## config.mk

```make
export PLATFORM = asap7
export DESIGN_NAME = rf_write_arbiter_flat
export DESIGN_NICKNAME = d
export VERILOG_FILES = /design/src/rtl/rf_arb_pkg.sv /design/src/rtl/rf_write_arbiter_if.sv /design/src/rtl/rf_arb_fifo.sv /design/src/rtl/rf_write_arbiter.sv /design/src/flat_wrapper.sv
export SDC_FILE = /design/constraint.sdc
export NUM_CORES = 1
export LEC_CHECK = 0
export BUFFER_PORTS_ARGS = -buffer_cell BUFx2_ASAP7_75t_R
export CAP_MARGIN = 10
export CELL_PAD_IN_SITES_DETAIL_PLACEMENT = 1
export CELL_PAD_IN_SITES_GLOBAL_PLACEMENT = 1
export CORE_MARGIN = 2.5
export CORE_UTILIZATION = 48
export CORNER = WC
export DETAILED_ROUTE_END_ITERATION = 10
export GPL_TIMING_DRIVEN = 0
export PLACE_DENSITY = 0.91
export SETUP_SLACK_MARGIN = 30.0
export SYNTH_ARGS = -nofsm -noshare
export SYNTH_HDL_FRONTEND = slang
export SYNTH_SLANG_ARGS = --single-unit
```

## constraint.sdc

```tcl
# times in ps, capacitances in fF
create_clock -name clk -period 800 [get_ports clk]
set_clock_uncertainty 15 [all_clocks]
set_input_delay 40 -clock clk [delete_from_list [all_inputs] [get_ports clk]]
set_output_delay 40 -clock clk [all_outputs]
set_load 2 [all_outputs]
```

## src/rtl/rf_arb_pkg.sv

```systemverilog
// ---------------------------------------------------------------------------
// rf_arb_pkg
// Shared types and constants for the register-file write arbiter:
//   AW / DW      register index width and data width
//   NREG         number of architectural registers (2**AW)
//   arb_state_t  starvation FSM states (IDLE, WAIT, DRAIN)
//   mdu_wr_t     one buffered MDU write: destination index + result data
// ---------------------------------------------------------------------------
package rf_arb_pkg;
    localparam int AW   = 5;
    localparam int DW   = 32;
    localparam int NREG = 2 ** AW;

    typedef enum logic [1:0] {
        IDLE,
        WAIT,
        DRAIN
    } arb_state_t;

    typedef struct packed {
        logic [AW-1:0] dest;
        logic [DW-1:0] data;
    } mdu_wr_t;
endpackage

```

## src/rtl/rf_write_arbiter_if.sv

```systemverilog
// ---------------------------------------------------------------------------
// rf_write_arbiter_if
// Bundles every non-clock signal of the arbiter.
//   WB side   : WBregWrite, WBwriteReg, WBresult
//   MDU side  : mduIssue, mduIssueReg, mduValid/mduReady, mduDest, mduResult
//   ID side   : idRs, idRt -> idStall
//   RF side   : rfRegWrite, rfWriteReg, rfWriteData
// master = the pipeline/MDU/register-file environment, slave = the arbiter.
// ---------------------------------------------------------------------------
interface rf_write_arbiter_if;
    import rf_arb_pkg::*;

    logic          WBregWrite;
    logic [AW-1:0] WBwriteReg;
    logic [DW-1:0] WBresult;
    logic          mduIssue;
    logic [AW-1:0] mduIssueReg;
    logic          mduValid;
    logic          mduReady;
    logic [AW-1:0] mduDest;
    logic [DW-1:0] mduResult;
    logic [AW-1:0] idRs;
    logic [AW-1:0] idRt;
    logic          idStall;
    logic          rfRegWrite;
    logic [AW-1:0] rfWriteReg;
    logic [DW-1:0] rfWriteData;

    modport master (
        output WBregWrite, WBwriteReg, WBresult,
        output mduIssue, mduIssueReg,
        output mduValid, mduDest, mduResult,
        output idRs, idRt,
        input  mduReady, idStall,
        input  rfRegWrite, rfWriteReg, rfWriteData
    );

    modport slave (
        input  WBregWrite, WBwriteReg, WBresult,
        input  mduIssue, mduIssueReg,
        input  mduValid, mduDest, mduResult,
        input  idRs, idRt,
        output mduReady, idStall,
        output rfRegWrite, rfWriteReg, rfWriteData
    );
endinterface

```

## src/rtl/rf_arb_fifo.sv

```systemverilog
// ---------------------------------------------------------------------------
// rf_arb_fifo
// Synchronous FIFO of mdu_wr_t entries buffering MDU results until the
// register-file write port is free.
//   clk, rst  clock, asynchronous active-high reset (flushes pointers/count)
//   i_push    write i_wdata at the edge (caller guarantees !o_full)
//   i_pop     drop the head at the edge (caller guarantees !o_empty)
//   o_head    current head entry (valid when !o_empty)
//   o_full    count == DEPTH
//   o_empty   count == 0
// ---------------------------------------------------------------------------
module rf_arb_fifo
    import rf_arb_pkg::*;
#(
    parameter int DEPTH = 2
)(
    input  logic    clk,
    input  logic    rst,
    input  logic    i_push,
    input  mdu_wr_t i_wdata,
    input  logic    i_pop,
    output mdu_wr_t o_head,
    output logic    o_full,
    output logic    o_empty
);
    localparam int PW = $clog2(DEPTH);
    localparam int CW = PW + 1;

    mdu_wr_t       r_mem [DEPTH];
    logic [PW-1:0] r_wptr;
    logic [PW-1:0] r_rptr;
    logic [CW-1:0] r_count;

    // Storage carries no reset; only pointers and count define validity.
    always_ff @(posedge clk) begin
        if (i_push) begin
            r_mem[r_wptr] <= i_wdata;
        end
    end

    // DEPTH is a power of two, so pointers wrap by natural overflow.
    always_ff @(posedge clk or posedge rst) begin
        if (rst) begin
            r_wptr  <= '0;
            r_rptr  <= '0;
            r_count <= '0;
        end else begin
            if (i_push) begin
                r_wptr <= r_wptr + PW'(1);
            end
            if (i_pop) begin
                r_rptr <= r_rptr + PW'(1);
            end
            case ({i_push, i_pop})
                2'b10:   r_count <= r_count + CW'(1);
                2'b01:   r_count <= r_count - CW'(1);
                default: r_count <= r_count;
            endcase
        end
    end

    assign o_head  = r_mem[r_rptr];
    assign o_full  = (r_count == CW'(DEPTH));
    assign o_empty = (r_count == '0);
endmodule

```

## src/rtl/rf_write_arbiter.sv

```systemverilog
// ---------------------------------------------------------------------------
// rf_write_arbiter
// Owns the register file's single write port. WB has fixed priority and is
// never stalled; MDU results queue in a small FIFO and take the port on any
// cycle WB does not write. A busy scoreboard of outstanding MDU destinations
// stalls ID on RAW hazards, and a starvation FSM forces ID stalls (bubbles
// that eventually free WB) when the FIFO head has been blocked too long.
//   clk, rst  clock, asynchronous active-high reset
//   bus       rf_write_arbiter_if.slave (WB, MDU, ID and RF signals)
// ---------------------------------------------------------------------------
module rf_write_arbiter
    import rf_arb_pkg::*;
#(
    parameter int FIFO_DEPTH   = 2,
    parameter int STARVE_LIMIT = 3
)(
    input  logic               clk,
    input  logic               rst,
    rf_write_arbiter_if.slave  bus
);
    localparam int SW = $clog2(STARVE_LIMIT + 1);

    mdu_wr_t           w_head;
    mdu_wr_t           w_wdata;
    logic              w_full;
    logic              w_empty;
    logic              w_push;
    logic              w_pop;
    logic              w_blocked;
    logic [NREG-1:0]   r_busy;
    logic [NREG-1:0]   w_set;
    logic [NREG-1:0]   w_clr;
    arb_state_t        r_state;
    arb_state_t        w_state_nxt;
    logic [SW-1:0]     r_cnt;
    logic [SW-1:0]     w_cnt_nxt;

    assign w_wdata   = '{dest: bus.mduDest, data: bus.mduResult};
    assign w_push    = bus.mduValid & ~w_full;
    assign w_pop     = ~bus.WBregWrite & ~w_empty;
    assign w_blocked = bus.WBregWrite & ~w_empty;

    rf_arb_fifo #(.DEPTH(FIFO_DEPTH)) u_fifo (
        .clk     (clk),
        .rst     (rst),
        .i_push  (w_push),
        .i_wdata (w_wdata),
        .i_pop   (w_pop),
        .o_head  (w_head),
        .o_full  (w_full),
        .o_empty (w_empty)
    );

    // Ready depends only on stored occupancy, never on mduValid.
    assign bus.mduReady = ~rst & ~w_full;

    // Grant mux: WB first, then FIFO head. A reg-0 target still consumes
    // the grant (and pops the head) but never asserts the write enable.
    always_comb begin
        bus.rfRegWrite  = 1'b0;
        bus.rfWriteReg  = '0;
        bus.rfWriteData = '0;
        if (!rst) begin
            if (bus.WBregWrite) begin
                bus.rfRegWrite  = (bus.WBwriteReg != '0);
                bus.rfWriteReg  = bus.WBwriteReg;
                bus.rfWriteData = bus.WBresult;
            end else if (!w_empty) begin
                bus.rfRegWrite  = (w_head.dest != '0);
                bus.rfWriteReg  = w_head.dest;
                bus.rfWriteData = w_head.data;
            end
        end
    end

    // Scoreboard: OR-ing the set mask after the clear makes an issue to a
    // register whose previous result drains this cycle leave it busy.
    always_comb begin
        w_set = '0;
        w_clr = '0;
        if (bus.mduIssue) begin
            w_set[bus.mduIssueReg] = 1'b1;
        end
        if (w_pop) begin
            w_clr[w_head.dest] = 1'b1;
        end
        w_set[0] = 1'b0;
    end

    always_ff @(posedge clk or posedge rst) begin
        if (rst) begin
            r_busy <= '0;
        end else begin
            r_busy <= (r_busy & ~w_clr) | w_set;
        end
    end

    assign bus.idStall = ~rst & (((bus.idRs != '0) & r_busy[bus.idRs]) |
                                 ((bus.idRt != '0) & r_busy[bus.idRt]) |
                                 (r_state == DRAIN));

    // Starvation FSM: r_cnt counts consecutive cycles the head lost to WB.
    always_ff @(posedge clk or posedge rst) begin
        if (rst) begin
            r_state <= IDLE;
            r_cnt   <= '0;
        end else begin
            r_state <= w_state_nxt;
            r_cnt   <= w_cnt_nxt;
        end
    end

    always_comb begin
        w_state_nxt = r_state;
        w_cnt_nxt   = r_cnt;
        unique case (r_state)
            IDLE: begin
                w_cnt_nxt = '0;
                if (w_blocked) begin
                    w_cnt_nxt   = SW'(1);
                    w_state_nxt = (STARVE_LIMIT <= 1) ? DRAIN : WAIT;
                end
            end
            WAIT: begin
                if (w_pop) begin
                    w_state_nxt = IDLE;
                    w_cnt_nxt   = '0;
                end else if (w_blocked) begin
                    w_cnt_nxt = r_cnt + SW'(1);
                    if (r_cnt + SW'(1) >= SW'(STARVE_LIMIT)) begin
                        w_state_nxt = DRAIN;
                    end
                end
            end
            DRAIN: begin
                if (w_pop) begin
                    w_state_nxt = IDLE;
                    w_cnt_nxt   = '0;
                end
            end
            default: begin
                w_state_nxt = IDLE;
                w_cnt_nxt   = '0;
            end
        endcase
    end
endmodule
```

## src/flat_wrapper.sv

```systemverilog
// flat-port wrapper written by rule: the top's interface ports become plain ports
module rf_write_arbiter_flat import rf_arb_pkg::*;
#(
    parameter int FIFO_DEPTH   = 2,
    parameter int STARVE_LIMIT = 3
)
  (clk, rst, bus_WBregWrite, bus_WBwriteReg, bus_WBresult, bus_mduIssue, bus_mduIssueReg, bus_mduValid, bus_mduDest, bus_mduResult, bus_idRs, bus_idRt, bus_mduReady, bus_idStall, bus_rfRegWrite, bus_rfWriteReg, bus_rfWriteData);
  rf_write_arbiter_if bus_i ();
  input  logic clk;
  input  logic rst;
  input wire logic [$bits(bus_i.WBregWrite)-1:0] bus_WBregWrite;
  input wire logic [$bits(bus_i.WBwriteReg)-1:0] bus_WBwriteReg;
  input wire logic [$bits(bus_i.WBresult)-1:0] bus_WBresult;
  input wire logic [$bits(bus_i.mduIssue)-1:0] bus_mduIssue;
  input wire logic [$bits(bus_i.mduIssueReg)-1:0] bus_mduIssueReg;
  input wire logic [$bits(bus_i.mduValid)-1:0] bus_mduValid;
  input wire logic [$bits(bus_i.mduDest)-1:0] bus_mduDest;
  input wire logic [$bits(bus_i.mduResult)-1:0] bus_mduResult;
  input wire logic [$bits(bus_i.idRs)-1:0] bus_idRs;
  input wire logic [$bits(bus_i.idRt)-1:0] bus_idRt;
  output wire logic [$bits(bus_i.mduReady)-1:0] bus_mduReady;
  output wire logic [$bits(bus_i.idStall)-1:0] bus_idStall;
  output wire logic [$bits(bus_i.rfRegWrite)-1:0] bus_rfRegWrite;
  output wire logic [$bits(bus_i.rfWriteReg)-1:0] bus_rfWriteReg;
  output wire logic [$bits(bus_i.rfWriteData)-1:0] bus_rfWriteData;
  assign bus_i.WBregWrite = bus_WBregWrite;
  assign bus_i.WBwriteReg = bus_WBwriteReg;
  assign bus_i.WBresult = bus_WBresult;
  assign bus_i.mduIssue = bus_mduIssue;
  assign bus_i.mduIssueReg = bus_mduIssueReg;
  assign bus_i.mduValid = bus_mduValid;
  assign bus_i.mduDest = bus_mduDest;
  assign bus_i.mduResult = bus_mduResult;
  assign bus_i.idRs = bus_idRs;
  assign bus_i.idRt = bus_idRt;
  assign bus_mduReady = bus_i.mduReady;
  assign bus_idStall = bus_i.idStall;
  assign bus_rfRegWrite = bus_i.rfRegWrite;
  assign bus_rfWriteReg = bus_i.rfWriteReg;
  assign bus_rfWriteData = bus_i.rfWriteData;
  rf_write_arbiter #(.FIFO_DEPTH(FIFO_DEPTH), .STARVE_LIMIT(STARVE_LIMIT)) u_core (.clk(clk), .rst(rst), .bus(bus_i));
endmodule
```

[After elaboration in Yosys (flattened, before gate mapping)]
Memory sizes are Yosys's and may differ from the RTL's.
Index checks and enable logic that the tools add are counted.
Operators by class
  reductions and logical operators: 11
  $lt $le $gt $ge: 7
  equal/unequal tests: 9
  $add $sub $neg: 5
  div/mod/pow operators: 0
  multiply operators: 0
  shift-type cells: 0
  muxes and demuxes: 32
  bitwise logic cells: 16
Operators by type and width (count)
  2-to-1 mux 32 bit: 5
  bitwise AND 32 bit: 1
  inverter 32 bit: 1
  OR 32 bit: 1
  < comparator 5 x 6 -> 1 bit, second input constant: 4
  nonzero test 5 bit: 4
  2-to-1 mux 5 bit: 3
  2-to-1 mux 2 bit: 7
  case mux 2 bit (3 select lines): 2
  binary-select mux 1 bit (select 5 bit): 2
  demux 1 bit (select 5 bit): 2
  >= comparator 5 x 1 -> 1 bit, second input constant: 2
  2-to-1 mux 1 bit: 10
  bitwise AND 1 bit: 7
  equality test 2 bit, second input constant: 3
  inequality test 3 x 2 -> 1 bit, second input constant: 2
  adder 2 x 1 -> 2 bit, second input constant: 2
  equality test 2 x 1 -> 1 bit, second input constant: 2
  logical NOT 2 bit: 2
  inverter 1 bit: 4
  case mux 2 bit (2 select lines): 1
  AND reduction 4 bit: 1
  adder 1 bit, second input constant: 2
  >= comparator 2 bit, second input constant: 1
  other kinds (7): 9
Storage, ports and cells
  register bits: 40
  memory bits (read-only): 0
  bits in latches: 0
  bits in writable memories: 74
  bits of input ports: 94
  memories kept: 1
Memories
  u_core.u_fifo.r_mem: depth 2, bits a word 37, rd ports 1, clocked after Yosys merged registers in 0, write ports 1, RTL line rf_arb_fifo.sv:29  | mdu_wr_t r_mem [DEPTH];

[Depth between registers and ports, before layout]
Gate-level depths: netlist of the first run.
An unclocked memory read counts as a cell.
  word-level depth: 9
  mapped depth: 8
  depth with buffers taken out: 6

[Cells and area by module]
A second synthesis of the first run with hierarchy kept.
Second synthesis, totals
  cell total of the unflattened synthesis: 787
  area total of the unflattened synthesis: 97.992 µm²
Modules (own cells, without submodules)
  rf_arb_fifo: seq. area each 23.095 µm², cells each 385, area an instance 50.039 µm², instances 1
  rf_write_arbiter: seq. area each 13.647 µm², cells each 402, area an instance 47.954 µm², instances 1

[Worst setup path after synthesis of the first run]
No wires, ideal clock.
  path type: register -> register
  start: reg u_core.u_fifo.r_count[1]
  end: mem u_core.u_fifo.r_mem[1][27] (netlist bit)
  stages on the path, launching flop included: 7
  arrival: 367.1 ps
  path buffers: 2
  setup slack: 389.0 ps
  path through: DFFASRHQNx1 > INVx1 > NAND2x1 > AND3x1 > BUFx3 > BUFx2 > AO21x1
On the way
  cells in the longest elaborated chain, start to end: 5
RTL lines
  start: declaration: RTL line rf_arb_fifo.sv:32  | logic [CW-1:0] r_count;
  start signal: assignment: RTL line rf_arb_fifo.sv:55  | 2'b10: r_count <= r_count + CW'(1);
  start signal: assignment: RTL line rf_arb_fifo.sv:56  | 2'b01: r_count <= r_count - CW'(1);
  start signal: assignment: RTL line rf_arb_fifo.sv:57  | default: r_count <= r_count;
  equality test 2 bit: RTL line rf_arb_fifo.sv:63  | assign o_full = (r_count == CW'(DEPTH));
  inverter 1 bit: RTL line rf_write_arbiter.sv:39  | assign w_push = bus.mduValid & ~w_full;
  bitwise AND 1 bit: RTL line rf_write_arbiter.sv:39
  2-to-1 mux 1 bit: RTL line rf_arb_fifo.sv:36  | if (i_push) begin
  2-to-1 mux 1 bit (implied by the code): RTL line rf_arb_fifo.sv:37  | r_mem[r_wptr] <= i_wdata;
  end: declaration: RTL line rf_arb_fifo.sv:29
Every way passes these cells.

[Worst setup path in the final report of the first run]
  start: reg u_core.u_fifo.r_rptr
  end: out bus_rfRegWrite
On the way
  cells in the longest elaborated chain, start to end: 5
RTL lines
  start: declaration: RTL line rf_arb_fifo.sv:31  | logic [PW-1:0] r_rptr;
  start signal: assignment: RTL line rf_arb_fifo.sv:52  | r_rptr <= r_rptr + PW'(1);
  memory (2 x 37 bit)
  nonzero test 5 bit: RTL line rf_write_arbiter.sv:69  | bus.rfRegWrite = (w_head.dest != '0);
  2-to-1 mux 1 bit: RTL line rf_write_arbiter.sv:68  | end else if (!w_empty) begin
  2-to-1 mux 1 bit: RTL line rf_write_arbiter.sv:64  | if (bus.WBregWrite) begin
  2-to-1 mux 1 bit: RTL line rf_write_arbiter.sv:63  | if (!rst) begin
  end: declaration: RTL line flat_wrapper.sv:23  | output wire logic [$bits(bus_i.rfRegWrite)-1:0] bus_rfRegWrite;
Every way passes these cells.

==> key figures, run 1 <==
Worst setup path
  – Reg2reg start: u_core.u_fifo.r_count[1]
  – CP max FO: 10
  – Worst Setup SP: u_core.u_fifo.r_rptr
  – Crit Path Class: flop to output pin
  – Worst reg2reg path depth: 7
  – Critical path launch point type: flop
  – Worst Path Required: ~750 ps
  – Data arrival time of the critical path: 588 ps
  – Crit. End Element: output pin
  – Flop2flop setup slack: 274 ps
  – RR Endpoint: u_core.u_fifo.r_mem[1][28]

Timing
  – Max Freq: ~1600 MHz
  – Crit path time final: approximately 640 ps
  – Max-slew violation count: 0
  – RSZ-0062 raised after global routing: no
  – Final setup margin: between 150 and 200 ps
  – Setup_tns: 0 ps
  – Setup-failing EPs final: 0
  – Slew HR: around three fifths
  – Final hold violations: 0
  – Slew @ Worst Pin: 125 ps
  – Tcrit/Tclk final: between 80% and 90%

Yosys
  – Cell Area, Synth: between 90 and 100 um^2
  – Distinct cells, synth: 32
  – Commonest cells post-synth: 153 x AO21x1, 75 x NOR2x1, 74 x DFFHQNx1
  – Register area share after synthesis: a little under two fifths
  – Avg Synthesized Cell Area: about 0.13 um^2
  – Top-area cell type share of the netlist area: between 20 and 25%
  – FFs w/ async S/R, synth: 35.1%
  – Synth area leaders: DFFHQNx1 22%, DFFASRHQNx1 16%, AO21x1 14%
  – Seq cells post-synth: ~110
  – Cell taking the most area after synthesis: DFFHQNx1
  – Ys flop type: DFFHQNx1
  – Most common cell in the netlist: AO21x1
  – Post-Synthesis Cells: just under 800
  – Ys Warns: 1

Routing
  – M3 WL: 2.07 mm
  – Via count: between 9000 and 10000
  – DRT Wirelength: ~4.0 mm
  – Wl on M2: approximately 1.2 mm
  – Drt first pass iters: 4
  – DRC violation count after routing: 0
  – WL M4: about 570 um
  – DRT iter0 DRCs: around 270
  – Antenna viol nets, final: 0
  – Wirelength per Cell: about 3.2 um
  – Vias/cell: between 7 and 8

Clocking
  – Worst skew pair latency: approximately 120 ps
  – H-tree levels: 4
  – Cts bufs inserted: 17
  – Worst-path clk slew: roughly 22 ps
  – CTS tree: built
  – Clk sinks: 114
  – Root Buffer: BUFx4
  – Max clock buf depth: 2

Floorplan
  – Total core area: 199 um^2
  – Die X: around 19 um
  – Io pins: ~130
  – Die area: approximately 370 um^2
  – Cell row count: between 50 and 60
  – Initial Utilization: about half
  – Die height: 19.2 um

Finish
  – Nets: 1223
  – Antenna Cells: 0
  – Area grow syn2layout: 34.5%
  – Layout cell share with drive strength beyond 1: between 40% and 50%

Global route
  – All-Layer GR Usage: a little under an eighth
  – Vias in the first global route: 9030
  – Largest net degree at the start of global routing: 50
  – First-pass GRT wire length: between 5 and 6 mm
  – Total grt overflow: 0

Placed design
  – Pre-CTS WS: 321 ps
  – DP Wirelength: 1.98 mm
  – Placer Congestion: between 0.5 and 0.6
  – Port bufs: 129

Worst hold path
  – Hold depth: 4
  – Hold_sp: bus_WBregWrite
  – Worst Hold Path EP: u_core.r_cnt[0]
  – Worst hold path class: input pin to flop

Job
  – Max-cap violations: 0

Pwr
  – Leak Pwr: approximately 1500 nW
  – IR drop worst, VDD: around 2100 uV
  – PwrDens: between 7000 and 8000 mW/mm^2

Run status
  – Status: finished clean
## worst max-delay path, cell delays in order, from the launching register on
cell	delay [ps]
DFFASRHQNx1	110
INVx2	51
BUFx2	68
AOI21x1	53
OR5x1	70
AO22x1	43
AND2x2	31
BUFx2	33
## what timing repair did
item / CTS / global route
gates resized for setup: 0 / 0
hold buffers: 165 / 1
setup endpoints to repair: 0 / 0
endpoints found under the hold margin: 112 / 12
setup buffers: 0 / 0
## through the flow
step	power [W]	hold WS (ps)	cells	util, %	instance area (um^2)
6_report	0.000940	11.4	1246	65.8	131
3_5_place_dp	0.000656	65.6	1046	56.0	112
5_1_grt	0.000955	4.65	1246	65.8	131
3_3_place_gp	0.000648	65.1	1046	56.0	112
2_1_floorplan	0.000598	37.7	813	-	99.2
4_1_cts	0.000890	1.09	1243	65.5	131
## where the power goes
| part | internal (W) | switching (W) |
|---|---|---|
| sequential | 0.000247 | 0.0000594 |
| clock | 0.000141 | 0.0000659 |
| combinational | 0.000214 | 0.000211 |
| total | 0.000602 | 0.000337 |
## worst max path at each step
| stage | to | slack (ps) | cells past startpoint |
|---|---|---|---|
| floorplan | u_core.u_fifo.r_mem[1][27] | 389 | 6 |
| global placement | bus_rfRegWrite | 323 | 7 |
| detailed placement | bus_rfRegWrite | 321 | 7 |
| CTS | bus_rfRegWrite | 190 | 7 |
| global route | bus_rfRegWrite | 149 | 7 |
| finish | bus_rfRegWrite | 157 | 7 |
## cells by family after synthesis
logic type             Yosys count  share of synthesized area [%]
buffers and inverters          130                           9.78
flip-flops                     114                           37.7
XOR/XNOR                         1                          0.165
AND/OR/NAND/NOR                225                           20.4
other                            1                         0.0449
AO/OA/AOI/OAI                  303                           31.9
## cell usage in the layout, fill, tap and decap left out, types with 10 or more instances in the layout
| cell type | instances |
|---|---|
| BUFx2 | 364 |
| AO21x1 | 153 |
| NOR2x1 | 75 |
| DFFHQNx1 | 74 |
| OAI21x1 | 65 |
| OA211x2 | 58 |
| AND2x2 | 57 |
| DFFASRHQNx1 | 40 |
| TIEHIx1 | 40 |
| INVx1 | 38 |
| NAND2x1 | 32 |
| OR3x1 | 29 |
| AND3x1 | 20 |
| BUFx10 | 18 |
| BUFx3 | 10 |
## routing by layer
metal | global-route usage (%) | vias to the layer above | part of all wire, %
M7 | 0 | - | 0
M6 | 0 | 0 | 0
M5 | 3.24 | 0 | 4.2
M4 | 5.62 | 137 | 14
M3 | 24.6 | 1000 | 51
M2 | 22.1 | 5313 | 30
M1 | - | 3321 | -
## sequential cells by signal, indices dropped and copies added, names as in the netlist
| signal | count |
|---|---|
| u_core.r_busy | 32 |
| u_core.r_cnt | 2 |
| u_core.r_state | 2 |
| u_core.u_fifo.r_count | 2 |
| u_core.u_fifo.r_mem | 74 |
| u_core.u_fifo.r_rptr | 1 |
| u_core.u_fifo.r_wptr | 1 |
## cell type report
cell class | count | area, um^2
buffer | 89 | 7.70
clock buffer | 27 | 6.59
clock inverter | 5 | 0.423
fill | 1595 | 68.3
inverter | 41 | 1.84
multi-input combinational | 529 | 51.1
sequential | 114 | 36.7
tap | 104 | 3.03
tie | 40 | 1.75
timing repair buffer | 297 | 21.9
No activity file was read; power rests on OpenSTA's default activity.
==> inputs of run 2 (changes only) <==
--- a/config.mk
+++ b/config.mk
@@ -10,11 +10,11 @@
 export CELL_PAD_IN_SITES_DETAIL_PLACEMENT = 1
 export CELL_PAD_IN_SITES_GLOBAL_PLACEMENT = 1
 export CORE_MARGIN = 2.5
-export CORE_UTILIZATION = 48
+export CORE_UTILIZATION = 40
 export CORNER = WC
 export DETAILED_ROUTE_END_ITERATION = 10
 export GPL_TIMING_DRIVEN = 0
-export PLACE_DENSITY = 0.91
+export PLACE_DENSITY = 0.82
 export SETUP_SLACK_MARGIN = 30.0
 export SYNTH_ARGS = -nofsm -noshare
 export SYNTH_HDL_FRONTEND = slang
==> constraint.sdc (replaced) <==
# times in ps, capacitances in fF
create_clock -name clk -period 555 [get_ports clk]
set_clock_uncertainty 15 [all_clocks]
set_input_delay 27.75 -clock clk [delete_from_list [all_inputs] [get_ports clk]]
set_output_delay 27.75 -clock clk [all_outputs]
set_load 2 [all_outputs]
==> run 2 against run 1 <==
The flow now finishes with violations (setup timing). Via count fell by 3.8%. Largest power group unchanged. Critical path depth rose by 1. Final cell count is 4.1% higher. Final area increased by 5.6%. Hold slack worse by 6.7 ps. Global-route usage decreased by 2.3 points. Clock-buffer cell count up 1. Sequential share of layout area decreased by 1.5 points. Worst setup slack got worse by 170 ps. Critical endpoint is now bus_rfWriteData[13]. Register-to-register slack worse by 230 ps.
==> key figures, run 2 (same netlist as run 1, synthesis figures left out) <==
Placed design
  – DP Wirelength: 2.00 mm (+0.90%)
  – Port bufs: 129 (unchanged)
  – Pre-CTS WS: 85.8 ps (-235 ps)
  – Placer Congestion: 0.560 (+2.2%)

Run status
  – Status: finished, violations left
  – Failing checks: setup timing

Job
  – Max-cap violations: 0 (unchanged)

Timing
  – RSZ-0062 raised after global routing: yes
  – Slew @ Worst Pin: 110 ps (-15.3 ps)
  – Max-slew violation count: 0 (unchanged)
  – Max Freq: between 1500 and 2000 MHz
  – Final setup margin: -11.2 ps (-168 ps)
  – Final hold violations: 0 (unchanged)
  – Crit path time final: around 570 ps
  – Setup_tns: -32.2 ps (-32.2 ps)
  – Tcrit/Tclk final: 102%
  – Setup-failing EPs final: 8 (+8)
  – Hold WS: 4.67 ps (-6.73 ps)
  – Slew HR: 65.7% (+4.8 points)

Pwr
  – PwrDens: 9950 mW/mm^2 (+39%)
  – Total power: 0.00138 W (+47%)
  – Comb pwr share: 49.2% (+3.8 points)
  – Switching pwr: 0.000467 W (+39%)
  – Clk pwr share: 19.2% (-2.8 points)
  – Sw frac: 33.9% (-1.9 points)
  – Power share of the sequential group: 31.6% (-1.0 points)
  – IR drop worst, VDD: 2930 uV (+39%)
  – Int Power: 0.000910 W (+51%)
  – Leak Pwr: 1660 nW (+13%)

Worst setup path
  – Reg2reg start: u_core.u_fifo.r_count[1]
  – Worst Path Required: 512 ps (-233 ps)
  – Slowest stage delay, CP: 111 ps (about the same)
  – Worst reg2reg path depth: 8 (+1)
  – CP max FO: 10 (unchanged)
  – Worst-path cell with the longest stage delay: DFFASRHQNx1
  – Flop2flop setup slack: 45 ps (-229 ps)
  – Crit Path Class: flop to output pin
  – Crit. End Element: output pin
  – Crit path cell chain: BUFx6f > BUFx12f > AND2x2 > AO21x1 > OAI21x1 > OA211x2 > BUFx2 > BUFx3
  – Data arrival time of the critical path: 523 ps (-64 ps)
  – Critical path launch point type: flop
  – RR Endpoint: u_core.u_fifo.r_mem[1][12]

Routing
  – Vias/cell: 7.25 (-7.6%)
  – DRT Wirelength: 3.61 mm (-11%)
  – DRT iter0 DRCs: 223 (-16%)
  – Wirelength per Cell: 2.78 um (-14%)
  – Antenna viol nets, final: 0 (unchanged)
  – Via count: 9403 (-3.8%)
  – WL M4: 351 um (-39%)
  – M3 WL: 1.93 mm (-6.8%)
  – DRC violation count after routing: 0 (unchanged)
  – Drt first pass iters: 4 (unchanged)
  – Wl on M2: 1.17 mm (-4.2%)

Finish
  – Nets: 1264 (+3.4%)
  – Largest register FFs: 74 (unchanged)
  – Commonest non-fill, non-tap cell in the layout: BUFx2
  – Most flops, register: u_core.u_fifo.r_mem
  – Fillcell total: 1738 (+9.0%)
  – Most frequent cells in the layout: 324 x BUFx2, 153 x AO21x1, 75 x NOR2x1, 74 x DFFHQNx1, 65 x OAI21x1
  – Antenna Cells: 0 (unchanged)
  – Layout cell share with drive strength beyond 1: 49.9% (+1.9 points)
  – Regs by FF count: u_core.u_fifo.r_mem: 74 flops, u_core.r_busy: 32 flops
  – Area grow syn2layout: 42.1%

Floorplan
  – Cell row count: 57 (+9.6%)
  – Io pins: 134 (unchanged)
  – Initial Utilization: 40.7% (-8.2 points)
  – Total core area: 239 um^2 (+20%)
  – Die height: 20.6 um (+7.1%)
  – Die X: 20.6 um (+7.1%)
  – Die area: 425 um^2 (+15%)

Worst hold path
  – Worst hold path class: input pin to flop
  – Hold_sp: bus_mduIssueReg[3]
  – Hold depth: 5 (+1)
  – Worst Hold Path EP: u_core.r_busy[27]

Clocking
  – Worst-path clk slew: 23 ps (about the same)
  – Root Buffer: BUFx4
  – CTS tree: built
  – Worst skew pair latency: 123 ps (-2 ps)
  – Max clock buf depth: 2 (unchanged)
  – H-tree levels: 4 (unchanged)
  – Clk sinks: 114 (unchanged)
  – Cts bufs inserted: 17 (unchanged)

Global route
  – Total grt overflow: 0 (unchanged)
  – Largest net degree at the start of global routing: 50 (unchanged)
  – Vias in the first global route: 8835 (-2.2%)
  – All-Layer GR Usage: 9.15% (-2.3 points)
  – First-pass GRT wire length: 4.96 mm (-6.3%)
## run 2: changes by cell type in the layout (fill, tap and decap cells not counted), moves of 2 or more
cell,previous run,this run
AND2x2,57,51
AND2x4,0,6
AO22x1,7,5
AO22x2,0,2
BUFx12f,4,10
BUFx2,364,324
BUFx24,6,4
BUFx3,10,48
BUFx4f,1,7
BUFx6f,6,39
INVx5,2,0
## run 2: power by group through the flow
stage / sequential, W / clock [W] / combinational [W]
2_1_floorplan: 0.000421 / 0 / 0.000440
3_3_place_gp: 0.000430 / 0 / 0.000507
3_5_place_dp: 0.000432 / 0 / 0.000513
4_1_cts: 0.000427 / 0.000260 / 0.000616
5_1_grt: 0.000440 / 0.000271 / 0.000700
6_report: 0.000436 / 0.000264 / 0.000678
## run 2: repair_timing
action                                 4_1_cts  5_1_grt
pin swaps                                   12       15
hold buffers                               170       11
endpoints found under the hold margin      112       19
gates resized for setup                     65       87
setup endpoints to repair                   36       39
gates cloned                                 1        0
setup buffers                               19        6
## run 2: final cells by class
type	count	area [um^2]	share of cell area (%)
Multi-Input combinational cell	529	51.6	37.2
Sequential cell	114	36.7	26.5
Timing Repair Buffer	338	27.6	19.9
Buffer	89	9.45	6.82
Clock buffer	28	6.02	4.35
Tap cell	114	3.32	2.40
Inverter	41	1.85	1.34
Tie cell	40	1.75	1.26
Clock inverter	4	0.262	0.189
## run 2: worst max-delay path by stage
stage                                   from                          to  slack [ps]  cells past startpoint
finish                  u_core.u_fifo.r_rptr         bus_rfWriteData[13]         -11                      8
global route            u_core.u_fifo.r_rptr         bus_rfWriteData[13]         -25                      8
CTS                     u_core.u_fifo.r_rptr         bus_rfWriteData[21]          -1                      8
detailed placement  u_core.u_fifo.r_count[1]  u_core.u_fifo.r_mem[1][30]          86                      6
global placement        u_core.u_fifo.r_rptr              bus_rfRegWrite          88                      7
floorplan           u_core.u_fifo.r_count[1]  u_core.u_fifo.r_mem[1][27]         144                      6
## run 2: critical path: cells and delay by family (launching register included)
kind	cells	cell delay, ps
buffers and inverters	4	144
and+or+nand+nor	1	30
AOI/OAI and AO/OA	3	110
DFF	1	111
## run 2: through the flow
stage               std cells  util (%)  cell area (um^2)
floorplan                 813         -              99.2
global placement         1056      46.8               112
detailed placement       1056      46.8               112
CTS                      1278      56.0               134
global route             1297      57.9               139
finish                   1297      57.9               139
## run 2: layer usage
layer  global-route usage (%)  vias to the layer above  part of all wire, %
M1                          -                     3403                    -
M2                       16.7                     5230                   32
M3                       20.8                      654                   53
M4                       3.67                      116                  9.7
M5                       2.82                        0                  4.3
M6                          0                        0                    0
M7                          0                        -                    0
==> inputs of run 3 (changes only) <==
--- a/config.mk
+++ b/config.mk
@@ -9,13 +9,16 @@
 export CAP_MARGIN = 10
 export CELL_PAD_IN_SITES_DETAIL_PLACEMENT = 1
 export CELL_PAD_IN_SITES_GLOBAL_PLACEMENT = 1
+export CORE_ASPECT_RATIO = 1.2
 export CORE_MARGIN = 2.5
 export CORE_UTILIZATION = 40
 export CORNER = WC
 export DETAILED_ROUTE_END_ITERATION = 10
 export GPL_TIMING_DRIVEN = 0
-export PLACE_DENSITY = 0.82
+export PLACE_DENSITY_LB_ADDON = 0.1
 export SETUP_SLACK_MARGIN = 30.0
 export SYNTH_ARGS = -nofsm -noshare
 export SYNTH_HDL_FRONTEND = slang
+export SYNTH_HIERARCHICAL = 1
+export SYNTH_MINIMUM_KEEP_SIZE = 0
 export SYNTH_SLANG_ARGS = --single-unit
==> run 3 against run 2 <==
The run now ends clean. Non-clock buffer count shrank 21. Final cell count is 2.5% higher. Largest cell class unchanged. Register-to-register slack worse by 2 ps. Final area increased by 0.59%. Die area up 0.57%. Sequential cell count unchanged. Fmax rose by 3.0%. Critical endpoint is now bus_rfRegWrite. Worst setup slack improved by 16 ps. Clock power fell by 8.7%.
==> key figures, run 3 <==
Finish
  – Most flops, register: u_core/u_fifo/r_mem
  – Nets: 1286 (+1.7%)
  – Non-filler instance count after layout: 1329 (+2.5%)
  – Final instance area: 139 um^2 (+0.59%)
  – Layout cell share with drive strength beyond 1: 49.6% (-0.25 points)
  – Regs by FF count: u_core/u_fifo/r_mem: 74 flops, u_core/r_busy: 32 flops
  – Antenna Cells: 0 (unchanged)
  – Area grow syn2layout: 42.2% (about the same)
  – Fin util: 58.6% (+0.73 points)
  – Most frequent cells in the layout: 328 x BUFx2, 100 x AO21x1, 85 x INVx1, 74 x DFFHQNx1, 60 x NAND2x1
  – Largest register FFs: 74 (unchanged)
  – Commonest non-fill, non-tap cell in the layout: BUFx2

Yosys
  – Avg Synthesized Cell Area: 0.125 um^2 (-1.1%)
  – Cell taking the most area after synthesis: DFFHQNx1
  – Top-area cell type share of the netlist area: 22.0% (-0.12 points)
  – Register area share after synthesis: 37.5% (-0.20 points)
  – Post-Synthesis Cells: 787 (+1.7%)
  – Seq cells post-synth: 114 (unchanged)
  – Commonest cells post-synth: 100 x AO21x1, 85 x INVx1, 74 x DFFHQNx1
  – Ys flop type: DFFHQNx1
  – Distinct cells, synth: 35 (+9.4%)
  – Most common cell in the netlist: AO21x1
  – FFs w/ async S/R, synth: 35.1% (unchanged)
  – Synth area leaders: DFFHQNx1 22%, DFFASRHQNx1 15%, AO21x1 8.9%
  – Ys Warns: 34 (+33)
  – Cell Area, Synth: 98.0 um^2 (+0.54%)

Clocking
  – Clk sinks: 114 (unchanged)
  – CTS tree: built
  – Cts bufs inserted: 17 (unchanged)
  – Worst skew pair latency: 121 ps (-2 ps)
  – Root Buffer: BUFx4
  – H-tree levels: 4 (unchanged)
  – Max clock buf depth: 2 (unchanged)
  – Worst-path clk slew: 21 ps (-2 ps)

Global route
  – Total grt overflow: 0 (unchanged)
  – All-Layer GR Usage: 8.52% (-0.63 points)
  – Largest net degree at the start of global routing: 46 (-8.0%)
  – First-pass GRT wire length: 4.56 mm (-8.1%)
  – Vias in the first global route: 8498 (-3.8%)

Worst setup path
  – CP max FO: 6 (-4)
  – Worst Setup SP: u_core/u_fifo/r_rptr
  – Crit Path Class: flop to output pin
  – Worst reg2reg path depth: 12 (+4)
  – Worst Path Required: 512 ps (about the same)
  – Flop2flop setup slack: 42 ps (-2 ps)
  – Crit. End Element: output pin
  – Reg2reg start: u_core/u_fifo/r_rptr
  – Data arrival time of the critical path: 507 ps (-16 ps)
  – RR Endpoint: u_core/r_busy[25]
  – Critical path launch point type: flop

Timing
  – RSZ-0062 raised after global routing: yes
  – Slew @ Worst Pin: 91.2 ps (-18.7 ps)
  – Tcrit/Tclk final: 99.1% (-2.9 points)
  – Slew HR: 71.5% (+5.8 points)
  – Setup_tns: 0 ps (+32.2 ps)
  – Setup-failing EPs final: 0 (-8)
  – Max-slew violation count: 0 (unchanged)
  – Max Freq: 1820 MHz (+3.0%)
  – Final hold violations: 0 (unchanged)
  – Crit path time final: 550 ps (-16.3 ps)

Job
  – Max-cap violations: 0 (unchanged)

Worst hold path
  – Hold depth: 5 (unchanged)
  – Hold_sp: bus_mduIssueReg[1]
  – Worst Hold Path EP: u_core/r_busy[13]
  – Worst hold path class: input pin to flop

Floorplan
  – Die X: 19.3 um (-6.4%)
  – Die height: 22.1 um (+7.5%)
  – Cell row count: 62 (+8.8%)
  – Total core area: 238 um^2 (-0.67%)
  – Initial Utilization: 41.2% (+0.50 points)
  – Die area: 427 um^2 (+0.57%)
  – Io pins: 134 (unchanged)

Pwr
  – Comb pwr share: 53.0% (+3.8 points)
  – Int Power: 0.000942 W (+3.5%)
  – Clk pwr share: 17.0% (-2.2 points)
  – IR drop worst, VDD: 2960 uV (+1.1%)
  – Sw frac: 33.3% (-0.56 points)
  – Leak Pwr: 1640 nW (-1.4%)
  – PwrDens: 10100 mW/mm^2 (+2.0%)
  – Power share of the sequential group: 30.0% (-1.6 points)
  – Total power: 0.00141 W (+2.6%)
  – Switching pwr: 0.000471 W (+0.91%)

Placed design
  – Port bufs: 130 (+0.78%)
  – Area after DPL: 113 um^2 (+0.76%)
  – Placer Congestion: 0.542 (-3.2%)
  – DP Wirelength: 2.16 mm (+8.1%)
  – Placed cells: 1079 (+2.2%)

Routing
  – Wirelength per Cell: 2.36 um (-15%)
  – DRT iter0 DRCs: 130 (-42%)
  – Vias/cell: 6.64 (-8.4%)
  – DRC violation count after routing: 0 (unchanged)
  – Top Metal Used: M5
  – Via count: 8826 (-6.1%)
  – Drt first pass iters: 4 (unchanged)
  – WL M4: 248 um (-29%)
  – Wl on M2: 1.08 mm (-7.6%)
  – DRT Wirelength: 3.13 mm (-13%)
  – M3 WL: 1.66 mm (-14%)
  – Antenna viol nets, final: 0 (unchanged)

Run status
  – Status: finished clean
[run 3: cell types whose count changed after synthesis, sizes merged, moves of 3 or more]
| cell | before | now |
|---|---|---|
| BUF | 89 | 58 |
| OA21 | 8 | 46 |
| AO22 | 7 | 37 |
| AOI21 | 7 | 10 |
| AND3 | 20 | 60 |
| OA211 | 58 | 27 |
| XNOR2 | 1 | 4 |
| AO21 | 153 | 111 |
| INV | 41 | 88 |
| NOR2 | 75 | 39 |
| OAI21 | 65 | 26 |
| NAND2 | 32 | 67 |
| AND2 | 57 | 51 |
[run 3: worst max path at each step]
stage	slack, ps	end
2_1_floorplan	91	u_core/u_fifo/r_count[1]
3_3_place_gp	17	u_core/u_fifo/r_count[1]
3_5_place_dp	18	u_core/u_fifo/r_count[1]
4_1_cts	0.2	bus_rfRegWrite
5_1_grt	-17	bus_rfRegWrite
6_report	5	bus_rfRegWrite
[run 3: power groups by stage]
stage	clock network (W)	registers (W)	logic, W
finish	0.000241	0.000424	0.000749
global route	0.000249	0.000430	0.000782
CTS	0.000241	0.000422	0.000681
detailed placement	0	0.000430	0.000574
global placement	0	0.000428	0.000571
floorplan	0	0.000420	0.000484
[run 3: per-layer routing]
layer	GRT usage [%]	vias to the layer above
M1	-	3440
M2	16.1	4894
M3	18.9	394
M4	3.45	98
M5	2.70	0
M6	0	0
M7	0	-
[run 3: layout make-up]
type / instances / area [um^2]
Multi-Input combinational cell: 525 / 52.1
Timing Repair Buffer: 348 / 28.5
Sequential cell: 114 / 36.7
Buffer: 58 / 7.07
Clock buffer: 27 / 5.35
Fill cell: 1856 / 98.4
Clock inverter: 5 / 0.379
Tie cell: 40 / 1.75
Tap cell: 124 / 3.62
Inverter: 88 / 3.91
[run 3: metrics by stage]
stage | worst slack (ps) | hold WS (ps)
after CTS | 0.228 | 0.878
after global placement | 17.4 | 37.0
after floorplan | 90.5 | -2.66
after detailed placement | 17.8 | 36.5
final | 5.13 | 1.83
after global routing | -16.8 | -0.127
[run 3: cells by family after synthesis]
| logic type | count (synthesis) | synth area share [%] |
|---|---|---|
| buffers and inverters | 146 | 10.1 |
| xor gates and xnor gates | 4 | 0.655 |
| other | 2 | 0.0893 |
| DFF | 114 | 37.5 |
| and+or+nand+nor | 260 | 23.6 |
| AOI/OAI and AO/OA | 261 | 28.1 |
[run 3: worst max-delay path, cell delays in order, from the launching register on]
cell and delay, ps:
DFFASRHQNx1 94, BUFx6f 44, BUFx12f 31, NAND2x2 12, OA21x2 33, OR5x1 70, AO22x2 44, AND2x4 30
BUFx6f 26
[run 3: timing repair]
| item | in CTS | in global routing |
|---|---|---|
| pin swaps | 20 | 6 |
| hold buffers | 175 | 0 |
| resized for setup | 49 | 81 |
| cloned | 0 | 2 |
| setup buffers | 21 | 18 |
| setup endpoints to repair | 40 | 41 |
| endpoints found under the hold margin | 110 | 0 |
